[src/rtl/ps2_key_decoder.sv]
// PS/2 set-2 scan-code decoder for game controls: move_left/move_right levels, rate-limited fire, pause toggle.
// Optional build macro WASD_KEYS_EN adds base A (1C) / D (23) as aliases for left / right.
module ps2_key_decoder #(
  parameter int FIRE_COOLDOWN  = 5_000_000,
  parameter int PREFIX_TIMEOUT = 50_000
) (
  input  logic       clock,
  input  logic       resetn,
  input  logic       ps2_key_pressed,
  input  logic [7:0] ps2_key_data,
  output logic       move_left,
  output logic       move_right,
  output logic       fire,
  output logic       pause,
  output logic [7:0] last_code,
  output logic [1:0] prefix_state
);

  localparam int COOL_W = (FIRE_COOLDOWN > 1) ? $clog2(FIRE_COOLDOWN) : 1;
  localparam int TO_W   = (PREFIX_TIMEOUT > 1) ? $clog2(PREFIX_TIMEOUT) : 1;

  localparam logic [7:0] B_EXT   = 8'hE0;
  localparam logic [7:0] B_BRK   = 8'hF0;
  localparam logic [7:0] K_LEFT  = 8'h6B;
  localparam logic [7:0] K_RIGHT = 8'h74;
  localparam logic [7:0] K_SPACE = 8'h29;
  localparam logic [7:0] K_P     = 8'h4D;
  localparam logic [7:0] K_ESC   = 8'h76;

  typedef enum logic [1:0] {
    S_IDLE    = 2'd0,
    S_EXT     = 2'd1,
    S_BRK     = 2'd2,
    S_EXT_BRK = 2'd3
  } state_t;

  state_t            state;
  logic [TO_W-1:0]   to_cnt;
  logic [COOL_W-1:0] cool_cnt;
  logic              left_h, right_h, space_h, p_h;
  logic              last_dir;  // 0 = L, 1 = R

  logic ev_make, ev_break, ev_ext, is_ignored;
  logic mk_left, br_left, mk_right, br_right;
  logic mk_space, br_space, mk_p, br_p, mk_esc;
  logic mk_alias_l, mk_alias_r;
  logic left_h_n, right_h_n, alias_l_n, alias_r_n;
  logic left_any_n, right_any_n, last_dir_n, mapped_make;

`ifdef WASD_KEYS_EN
  logic a_h, d_h;
`endif

  assign prefix_state = state;

  always_comb begin
    is_ignored = ps2_key_data inside {8'hFA, 8'hAA, 8'hEE, 8'hFE, 8'hE1};
    ev_make  = 1'b0;
    ev_break = 1'b0;
    ev_ext   = 1'b0;
    if (ps2_key_pressed) begin
      case (state)
        S_IDLE:    ev_make = (ps2_key_data != B_EXT) && (ps2_key_data != B_BRK) && !is_ignored;
        S_EXT: begin
          ev_ext  = 1'b1;
          ev_make = (ps2_key_data != B_BRK);
        end
        S_BRK:     ev_break = 1'b1;
        S_EXT_BRK: begin
          ev_ext   = 1'b1;
          ev_break = 1'b1;
        end
        default: ;
      endcase
    end

    mk_left  = ev_make  &  ev_ext & (ps2_key_data == K_LEFT);
    br_left  = ev_break &  ev_ext & (ps2_key_data == K_LEFT);
    mk_right = ev_make  &  ev_ext & (ps2_key_data == K_RIGHT);
    br_right = ev_break &  ev_ext & (ps2_key_data == K_RIGHT);
    mk_space = ev_make  & ~ev_ext & (ps2_key_data == K_SPACE);
    br_space = ev_break & ~ev_ext & (ps2_key_data == K_SPACE);
    mk_p     = ev_make  & ~ev_ext & (ps2_key_data == K_P);
    br_p     = ev_break & ~ev_ext & (ps2_key_data == K_P);
    mk_esc   = ev_make  & ~ev_ext & (ps2_key_data == K_ESC);

    left_h_n  = mk_left  | (left_h  & ~br_left);
    right_h_n = mk_right | (right_h & ~br_right);

    mk_alias_l = 1'b0;
    mk_alias_r = 1'b0;
    alias_l_n  = 1'b0;
    alias_r_n  = 1'b0;
`ifdef WASD_KEYS_EN
    mk_alias_l = ev_make & ~ev_ext & (ps2_key_data == 8'h1C);
    mk_alias_r = ev_make & ~ev_ext & (ps2_key_data == 8'h23);
    alias_l_n  = mk_alias_l | (a_h & ~(ev_break & ~ev_ext & (ps2_key_data == 8'h1C)));
    alias_r_n  = mk_alias_r | (d_h & ~(ev_break & ~ev_ext & (ps2_key_data == 8'h23)));
`endif

    left_any_n  = left_h_n  | alias_l_n;
    right_any_n = right_h_n | alias_r_n;

    // Most recent directional make decides who wins while both are held.
    if (mk_left | mk_alias_l)
      last_dir_n = 1'b0;
    else if (mk_right | mk_alias_r)
      last_dir_n = 1'b1;
    else
      last_dir_n = last_dir;

    mapped_make = mk_left | mk_right | mk_space | mk_p | mk_esc | mk_alias_l | mk_alias_r;
  end

  always_ff @(posedge clock or negedge resetn) begin
    if (!resetn) begin
      state      <= S_IDLE;
      to_cnt     <= '0;
      cool_cnt   <= '0;
      left_h     <= 1'b0;
      right_h    <= 1'b0;
      space_h    <= 1'b0;
      p_h        <= 1'b0;
      last_dir   <= 1'b0;
      move_left  <= 1'b0;
      move_right <= 1'b0;
      fire       <= 1'b0;
      pause      <= 1'b0;
      last_code  <= 8'h00;
    end else begin
      if (ps2_key_pressed) begin
        to_cnt <= '0;
        case (state)
          S_IDLE: begin
            if (ps2_key_data == B_EXT)      state <= S_EXT;
            else if (ps2_key_data == B_BRK) state <= S_BRK;
          end
          S_EXT:   state <= (ps2_key_data == B_BRK) ? S_EXT_BRK : S_IDLE;
          default: state <= S_IDLE;
        endcase
      end else if (state != S_IDLE) begin
        // A prefix that never gets its follow-up byte is dropped silently.
        if (to_cnt == TO_W'(PREFIX_TIMEOUT - 1)) begin
          state  <= S_IDLE;
          to_cnt <= '0;
        end else begin
          to_cnt <= to_cnt + 1'b1;
        end
      end

      left_h   <= left_h_n;
      right_h  <= right_h_n;
      space_h  <= mk_space | (space_h & ~br_space);
      p_h      <= mk_p | (p_h & ~br_p);
      last_dir <= last_dir_n;

      move_left  <= left_any_n  & (~right_any_n | ~last_dir_n);
      move_right <= right_any_n & (~left_any_n  |  last_dir_n);

      fire <= 1'b0;
      if (mk_space && !space_h && cool_cnt == '0) begin
        fire     <= 1'b1;
        cool_cnt <= COOL_W'(FIRE_COOLDOWN - 1);
      end else if (cool_cnt != '0) begin
        cool_cnt <= cool_cnt - 1'b1;
      end

      if (mk_esc)
        pause <= 1'b0;
      else if (mk_p && !p_h)
        pause <= ~pause;

      if (mapped_make)
        last_code <= ps2_key_data;
    end
  end

`ifdef WASD_KEYS_EN
  always_ff @(posedge clock or negedge resetn) begin
    if (!resetn) begin
      a_h <= 1'b0;
      d_h <= 1'b0;
    end else begin
      a_h <= alias_l_n;
      d_h <= alias_r_n;
    end
  end
`endif

endmodule

[config.mk]
export PLATFORM = ihp-sg13g2
export DESIGN_NAME = ps2_key_decoder
export DESIGN_NICKNAME = d
export VERILOG_FILES = /design/src/rtl/ps2_key_decoder.sv
export SDC_FILE = /design/constraint.sdc
export NUM_CORES = 1
export LEC_CHECK = 0
export ABC_CLOCK_PERIOD_IN_PS = 1450
export BUFFER_PORTS_ARGS = -buffer_cell sg13g2_buf_1
export CORE_MARGIN = 18
export CORE_UTILIZATION = 52
export CTS_BUF_LIST = sg13g2_buf_8
export CTS_CLUSTER_SIZE = 8
export DETAILED_ROUTE_END_ITERATION = 7
export PLACE_DENSITY = 0.83
export RECOVER_POWER = 25
export REMOVE_ABC_BUFFERS = 1
export SYNTH_ARGS = -nofsm -noshare
export SYNTH_HDL_FRONTEND = slang
export SYNTH_SLANG_ARGS = --single-unit
[constraint.sdc]
create_clock -name clock -period 1.45 [get_ports clock]
set_input_delay 0.0725 -clock clock [delete_from_list [all_inputs] [get_ports clock]]
set_output_delay 0.0725 -clock clock [all_outputs]
set_load 0.05 [all_outputs]
==> impl_metrics.toml, run 1 <==
[setup_path]
r2r-start = "cool_cnt[2]$_DFFE_PN0P_"
r2r_setup_slack_ns = 0.13
ff2ff_path_depth = 7
crit_type = "reg -> reg"
rr_endpoint = "cool_cnt[11]$_DFFE_PN0P_"
crit_path_end_kind = "flop"
crit_required_ns = 1.55
cp.arrival_ns = 1.42
crit_path_start_kind = "flop"
crit_fanout = 4

[min_path]
hold-path-cell-count = 2
worstHoldStart = "ps2_key_data[5]"
hold_class = "in -> reg"
worstHoldEndpoint = "last_code[5]$_DFFE_PN0P_"

[final_layout]
seq_area_mm2 = 0.00284
area_delta_synth_final_pct = 15.6
instances_no_fill = 378
fillers = 488
drive_above_1_share_pct = 6.35
multi_input_area_mm2 = 0.00230
diodes = 0
fin_nets = 385

[floorplan]
initial_utilization_pct = 53.5
fp.dieArea_mm2 = 0.0186
placementRows = 26
fp.dieW_um = 136
coreArea_mm2 = 0.00981
io_pins = 25
taps = 0
die_h_um = 136

[timing]
fanout_violations = 1
max_freq_mhz = 759
fin_ws_ns = 0.133
slew_headroom_pct = 88.4
rsz0062_at_grt = "false"
maxSlewViolCount = 0
setup_viol = 0
fin_crit_sh_pct = 90.8
final_hold_viol_count = 0
worst_pin_slew_ns = 0.290
tns_ns = 0
clock_skew_ns = 0.00486
post-route-min-period_ns = 1.32

[global_routing]
grt_pass1_vias = 2450
grt_max_degree = 17
grt_usage_pct = 6.72
overflow = 0
grt_pass1_wl_um = 13800
antenna_found_initial = 0

[power_and_ir_drop]
total_power_mw = 3.65
p_leak_nw = 269
peakVddDrop_v = 0.00534
p_per_area_mw_per_mm2 = 602

[synth]
ys_types = 28
ys_seq_elements = 58
ys_seq_area_share_pct = 54.1
syn-cell-area_mm2 = 0.00525
yosysMostFrequentCell = "dfrbpq_1"
yosys-top-cells-area = "dfrbpq_1 54%, nor2_1 5.0%, o21ai_1 4.5%"
yosysTopAreaCellShare_pct = 54.1
yosysTopAreaCell = "dfrbpq_1"
yosys-top-cells-count = "58 x dfrbpq_1, 36 x nor2_1, 26 x o21ai_1"
avgSynthCellArea_um2 = 17.2
synth-main-ff-cell = "dfrbpq_1"
synthCells = 305
yosysWarnings = 1

[clock_network]
root_buffer = "buf_8"
cts_tree = "built"
htreeDepth = 4
clock-sinks = 58
clock_latency_ns = 0.22
cts_made_buffers = 17
holdBufCountCts = 0
clock_path_buffers = 2
path_clk_slew_ns = 0.03

[routing]
wire_per_inst_um = 22.0
wl_metal4_um = 195
wl_metal2_um = 4600
drt-initial-drc-count = 110
drcViolationCount = 0
wl_um = 8330
detail-route-antenna-nets = 0
metal3_length_um = 3530
avgViaCountPerCell = 6.30
vias = 2381
first_pass_iters = 4

[run]
max_cap_violations = 0

[place]
place_ws_ns = 0.0620
place_congestion = 0.507
port_buffers = 24
hpwl_um = 6280
dp.cells = 352

[outcome]
status = "finished with violations"
violations = "fanout limit"
-- worst max path at each step --
stage	start	to	cells after the start
after global routing	prefix_state[0]$_DFFE_PN0P_	last_code[3]$_DFFE_PN0P_	6
after detailed placement	to_cnt[1]$_DFFE_PN0P_	to_cnt[12]$_DFFE_PN0P_	6
after global placement	cool_cnt[2]$_DFFE_PN0P_	cool_cnt[11]$_DFFE_PN0P_	7
final	cool_cnt[2]$_DFFE_PN0P_	cool_cnt[11]$_DFFE_PN0P_	7
after floorplan	prefix_state[0]$_DFFE_PN0P_	last_code[0]$_DFFE_PN0P_	6
after CTS	to_cnt[1]$_DFFE_PN0P_	to_cnt[12]$_DFFE_PN0P_	6
-- logic make-up after synthesis --
| logic type | Yosys count | synth area share [%] |
|---|---|---|
| buffers and inverters | 20 | 2.21 |
| muxes | 10 | 3.46 |
| xor gates and xnor gates | 18 | 4.98 |
| DFF | 58 | 54.1 |
| AOI/OAI and AO/OA | 48 | 9.02 |
| and+or+nand+nor | 151 | 26.2 |
-- layout make-up --
| cell class | count | area share [%] |
|---|---|---|
| clock buffer | 17 | 6.61 |
| clock inverter | 6 | 0.539 |
| inverter | 16 | 1.44 |
| multi-input combinational | 227 | 37.9 |
| sequential | 58 | 46.9 |
| timing repair buffer | 54 | 6.61 |
-- report_power, final --
group | internal [mW] | total [mW] | switching, mW
registers | 2.16 | 2.17 | 0.0123
clock network | 0.862 | 1.31 | 0.452
logic | 0.0483 | 0.163 | 0.114
-- cell usage in the layout, fill, tap and decap left out, types with 2 or more instances in the layout --
master    Yosys  routed
dfrbpq_1     58      58
buf_1         4      52
nor2_1       36      36
o21ai_1      26      26
inv_1        16      22
nand2_1      21      21
buf_8         0      17
nor3_1       16      16
nand4_1      12      12
nor2b_1      12      12
a21oi_1      11      11
nand3_1      11      11
xor2_1       11      11
nand2b_1     10      10
mux2_1       10      10
a21o_1       10      10
and2_1        8       8
nor4_1        8       7
xnor2_1       7       7
or2_1         3       3
and4_1        3       3
or3_2         2       2
nor4_2        1       2
or3_1         2       2
or4_1         2       2
and3_1        2       2
-- registers in the layout (all words and copies together), names as in the netlist --
register,cells
move_left,1
last_code,8
prefix_state,2
cool_cnt,23
space_h,1
p_h,1
move_right,1
right_h,1
fire,1
left_h,1
to_cnt,16
last_dir,1
pause,1
-- layer usage --
metal / part of all wire [%] / GRT usage [%] / vias to the layer above
Metal5: 0 / 0 / -
Metal4: 2.3 / 0 / 0
Metal3: 42 / 10.4 / 62
Metal2: 55 / 17.2 / 1065
Metal1: - / - / 1254
-- critical path: stages, from the launching register on --
cell      delay, ns
dfrbpq_1       0.20
or3_2          0.22
nor4_2         0.18
buf_1          0.16
nand3_1        0.15
nor2_1         0.11
nor2b_1        0.12
a21o_1         0.08
-- through the flow --
stage / util, % / area (um2) / hold WS [ns]
after floorplan: - / 5220 / 0.128
after global placement: 57.0 / 5600 / 0.265
after detailed placement: 57.0 / 5600 / 0.267
after CTS: 61.5 / 6030 / 0.0944
after global routing: 61.8 / 6060 / 0.0843
final: 61.8 / 6060 / 0.105
-- what timing repair did --
| item | CTS | global route |
|---|---|---|
| setup buffers | 0 | 3 |
| endpoints found under the setup margin | 0 | 12 |
| resized for setup | 0 | 1 |
(Power assumes the default switching activity.)
==> run 2: changes to the inputs <==
- CORE_ASPECT_RATIO: default -> 1.1
==> impl_metrics.toml, run 2 (synthesis results as in run 1) <==
[timing]
fin_ws_ns = 0.0664
maxSlewViolCount = 0
worst_pin_slew_ns = 0.329
clock_skew_ns = 0.00605
hold_slack_ns = 0.0382
tns_ns = 0
setup_viol = 0
post-route-min-period_ns = 1.38
fanout_violations = 1
max_freq_mhz = 723
final_hold_viol_count = 0
fin_crit_sh_pct = 95.4
slew_headroom_pct = 86.9

[final_layout]
final_util_pct = 62.7
multi_input_area_mm2 = 0.00231
largest_reg_flops = 23
fin_area_mm2 = 0.00612
reg_top3 = "cool_cnt: 23 flops, to_cnt: 16 flops, last_code: 8 flops"
final_common_cell = "buf_1"
seq_area_mm2 = 0.00284
fillers = 480
area_delta_synth_final_pct = 16.6
top_register = "cool_cnt"
layout_common_cells = "59 x buf_1, 58 x dfrbpq_1, 36 x nor2_1"
drive_above_1_share_pct = 6.49
fin_nets = 392
diodes = 0

[global_routing]
overflow = 0
grt_max_degree = 17
grt_usage_pct = 6.81
grt_pass1_wl_um = 14100
antenna_found_initial = 0
grt_pass1_vias = 2431

[routing]
detail-route-antenna-nets = 0
drcViolationCount = 0
wire_per_inst_um = 22.2
first_pass_iters = 4
wl_metal4_um = 160
drt-initial-drc-count = 158
metal3_length_um = 3560
wl_metal2_um = 4830
avgViaCountPerCell = 6.25
wl_um = 8550
vias = 2408

[clock_network]
root_buffer = "buf_8"
cts_tree = "built"
clock-sinks = 58
clock_latency_ns = 0.22
htreeDepth = 4
clock_path_buffers = 2
path_clk_slew_ns = 0.03
cts_made_buffers = 17
holdBufCountCts = 0

[floorplan]
initial_utilization_pct = 53.8
io_pins = 25
fp.dieW_um = 132
fp.dieArea_mm2 = 0.0186
die_h_um = 141
taps = 0
placementRows = 27
coreArea_mm2 = 0.00975

[power_and_ir_drop]
combinationalPowerShare_pct = 4.6
p_int_mw = 3.08
p_clk_share_pct = 36.2
p_leak_nw = 264
sequentialPowerShare_pct = 59.2
p_per_area_mw_per_mm2 = 601
p_sw_uw = 598
peakVddDrop_v = 0.00441
swShare_pct = 16.3

[setup_path]
crit_path_start_kind = "flop"
crit_path_end_kind = "flop"
cp.arrival_ns = 1.48
crit_type = "reg -> reg"
crit_required_ns = 1.54
crit_fanout = 5
ff2ff_path_depth = 6

[place]
place_ws_ns = 0.0503
place_congestion = 0.497
port_buffers = 24
dpl_cell_area_mm2 = 0.00564
hpwl_um = 6470

[min_path]
hold_class = "in -> async"

[outcome]
status = "finished with violations"
violations = "fanout limit"

[run]
max_cap_violations = 0
[run 2: routing by layer]
metal,share of wire (%),GRT usage (%),vias up
Metal5,0,0,-
Metal1,-,-,1265
Metal3,42,9.66,43
Metal2,56,18.8,1100
Metal4,1.9,0.0776,0
[run 2: path summary, 6_finish.rpt]
path	start	endpoint	slack [ns]
worst max-delay path	to_cnt[1]$_DFFE_PN0P_	to_cnt[14]$_DFFE_PN0P_	0.07
worst min-delay path	resetn	to_cnt[11]$_DFFE_PN0P_	0.04
worst max register to register	to_cnt[1]$_DFFE_PN0P_	to_cnt[14]$_DFFE_PN0P_	0.07
worst min register to register	last_code[7]$_DFFE_PN0P_	last_code[7]$_DFFE_PN0P_	0.27
max in group asynchronous	resetn	to_cnt[13]$_DFFE_PN0P_	0.91
min in group clock	ps2_key_pressed	to_cnt[3]$_DFFE_PN0P_	0.09
[run 2: layout make-up]
| cell class | instances | share of cell area (%) |
|---|---|---|
| clock buffer | 17 | 6.56 |
| inverter | 16 | 1.42 |
| multi-input combinational | 227 | 37.7 |
| clock inverter | 6 | 0.534 |
| sequential | 58 | 46.5 |
| timing repair buffer | 61 | 7.30 |
[run 2: metrics by stage]
step           instances  total power, mW
3_5_place_dp         359             2.36
6_report             385             3.67
2_1_floorplan        301             2.28
5_1_grt              385             3.77
4_1_cts              382             3.69
3_3_place_gp         359             2.36
[run 2: power by group through the flow]
stage          Clock (mW)  Sequential, mW  Combinational (mW)
4_1_cts              1.34            2.18               0.169
2_1_floorplan           0            2.23              0.0489
3_5_place_dp            0            2.19               0.168
5_1_grt              1.41            2.18               0.185
6_report             1.33            2.18               0.169
3_3_place_gp            0            2.19               0.164
[run 2: repair_timing]
action                                  in CTS  in global routing
setup buffers                                0                  3
resized for setup                            0                  3
endpoints found under the setup margin       0                  9
[run 2: worst max-delay path, stage by stage, from the launching register on]
cell and delay, ns:
dfrbpq_1 0.21, nand4_1 0.26, nand2b_1 0.18, nor4_1 0.22, nor2_1 0.14, nand2b_1 0.15, o21ai_1 0.10
==> run 3: changes to the inputs <==
- ABC_AREA: default -> 1
- CTS_CLUSTER_DIAMETER: default -> 50
==> impl_metrics.toml, run 3 <==
[outcome]
status = "finished with violations"
violations = "fanout limit, setup timing"

[global_routing]
grt_usage_pct = 7.67
grt_pass1_vias = 2779
grt_max_degree = 17
antenna_found_initial = 0
overflow = 0
grt_pass1_wl_um = 16200

[synth]
yosys-top-cells-count = "58 x dfrbpq_1, 56 x inv_1, 55 x nand2_1"
syn-cell-area_mm2 = 0.00532
synthCells = 359
yosysWarnings = 1
ys_seq_area_share_pct = 53.4
yosysTopAreaCellShare_pct = 53.4
ys_seq_elements = 58
yosysTopAreaCell = "dfrbpq_1"
avgSynthCellArea_um2 = 14.8
yosys-top-cells-area = "dfrbpq_1 53%, nand2_1 7.5%, nor2_1 6.7%"
synth-main-ff-cell = "dfrbpq_1"
yosysMostFrequentCell = "dfrbpq_1"
ys_types = 25

[routing]
first_pass_iters = 4
drcViolationCount = 0
drt-initial-drc-count = 209
wl_um = 10300
avgViaCountPerCell = 6.01
vias = 2857
detail-route-antenna-nets = 0
wire_per_inst_um = 21.6

[floorplan]
fp.dieArea_mm2 = 0.0188
initial_utilization_pct = 54.3
io_pins = 25
coreArea_mm2 = 0.00980
placementRows = 27
taps = 0
fp.dieW_um = 132
die_h_um = 142

[timing]
slew_headroom_pct = 89.2
fanout_violations = 1
maxSlewViolCount = 0
tns_ns = -1.77
fin_crit_sh_pct = 109
final_hold_viol_count = 0
max_freq_mhz = 631
fin_ws_ns = -0.136
clock_skew_ns = 0.00536
setup_viol = 24
worst_pin_slew_ns = 0.271
post-route-min-period_ns = 1.59
rsz0062_at_grt = "true"

[setup_path]
cp.depth = 13
crit_path_start_kind = "flop"
crit_path_end_kind = "flop"
cp_num_buf_inv = 5
crit_fanout = 4
r2r_setup_slack_ns = -0.14
crit_path_cell_trace = "nor2_2 -> buf_1 -> nand4_1 -> nor3_2 -> nand4_1 -> nor3_2 -> buf_1 -> buf_1 -> buf_1 -> buf_1 -> nand4_1 -> nand2_1 -> a21oi_1"
cp_top_family = "simple AND/OR/NAND/NOR gates"
crit_required_ns = 1.55
crit_path_frequent_cell = "buf_1"
ff2ff_path_depth = 13
slowest_delay_ns = 0.18
crit_type = "reg -> reg"
slowest_stage = "dfrbpq_1"
cp.arrival_ns = 1.69

[place]
dp.cells = 423
dpl_cell_area_mm2 = 0.00579
place_congestion = 0.484
port_buffers = 24
place_ws_ns = -0.0296
hpwl_um = 6770

[final_layout]
diodes = 0
fin_area_mm2 = 0.00662
layout_common_cells = "85 x buf_1, 59 x inv_1, 57 x dfrbpq_1"
final_common_cell = "buf_1"
reg_top3 = "cool_cnt: 23 flops, to_cnt: 16 flops, last_code: 8 flops"
fillers = 454
top_register = "cool_cnt"
largest_reg_flops = 23
area_delta_synth_final_pct = 24.5
instances_no_fill = 475
fin_nets = 482
drive_above_1_share_pct = 14.9

[power_and_ir_drop]
p_leak_nw = 242
peakVddDrop_v = 0.00876
p_per_area_mw_per_mm2 = 754

[clock_network]
root_buffer = "buf_8"
cts_tree = "built"
clock_latency_ns = 0.22
htreeDepth = 4
path_clk_slew_ns = 0.03
clock-sinks = 58
clock_path_buffers = 2
cts_made_buffers = 17

[run]
max_cap_violations = 0

[min_path]
hold_class = "in -> reg"
hold-path-cell-count = 3
-- run 3: changes by cell type after synthesis, sizes merged, moves of 10 or more --
cell	delta
inv	+40
nand3	+12
nand2	+35
a21oi	+10
nor2	+15
mux2	-10
-- run 3: per-layer routing --
layer	GRT usage [%]	wire (um)	vias to the layer above
Metal1	-	-	1446
Metal2	20.2	5560	1306
Metal3	10.8	3960	103
Metal4	1.16	732	2
Metal5	0	18	-
-- run 3: path summary, 6_finish.rpt --
kind / start / end
worst max register to register: cool_cnt[0]$_DFFE_PN0P_ / cool_cnt[22]$_DFFE_PN0P_
min in group asynchronous: resetn / last_dir$_DFF_PN0_
worst min-delay path: ps2_key_data[1] / last_code[1]$_DFFE_PN0P_
max in group asynchronous: resetn / cool_cnt[3]$_DFFE_PN0P_
worst max-delay path: cool_cnt[0]$_DFFE_PN0P_ / cool_cnt[22]$_DFFE_PN0P_
worst min register to register: last_code[2]$_DFFE_PN0P_ / last_code[2]$_DFFE_PN0P_
-- run 3: area by class of cell --
cell class | instances | area [um2] | area share [%]
flip-flops and latches | 58 | 2840 | 42.9
repair buffers | 95 | 751 | 11.3
clock inverters | 6 | 32.7 | 0.493
inverters | 56 | 310 | 4.68
multi-input cells | 243 | 2280 | 34.5
clock buffers | 17 | 401 | 6.05
-- run 3: what timing repair did --
action                                 in CTS  in global routing
setup endpoints to repair                  18                 37
setup buffers                              20                 12
hold buffers                                0                  0
gates resized for setup                     6                 38
pin swaps                                   4                 17
endpoints found under the hold margin       0                  0
-- run 3: worst reg2reg max path, stage delays in order, from the launching register on --
cell,delay [ns]
dfrbpq_1,0.18
nor2_2,0.07
buf_1,0.08
nand4_1,0.14
nor3_2,0.14
nand4_1,0.17
nor3_2,0.15
buf_1,0.11
buf_1,0.08
buf_1,0.08
buf_1,0.07
nand4_1,0.09
nand2_1,0.06
a21oi_1,0.05
-- run 3: cells by family (layout without fill, tap and decap cells) --
| family | after synthesis | after routing | share of synthesized area, % |
|---|---|---|---|
| simple gates | 191 | 191 | 30.7 |
| flops | 58 | 58 | 53.4 |
| buf+inv | 58 | 174 | 6.31 |
| compound gates | 47 | 47 | 8.25 |
| xor+xnor | 5 | 5 | 1.36 |
-- run 3: power breakdown --
part | switching, mW | internal (mW)
clock | 0.480 | 0.862
combinational | 0.553 | 0.309
sequential | 0.162 | 2.63
-- run 3: per-stage QoR --
stage	utilization [%]	power (mW)	hold WS, ns
final	67.6	4.99	0.0898
after global routing	67.6	5.21	0.0842
after CTS	65.1	4.91	0.0794
after detailed placement	59.1	3.53	0.272
after global placement	59.1	3.50	0.267
after floorplan	-	3.29	0.131
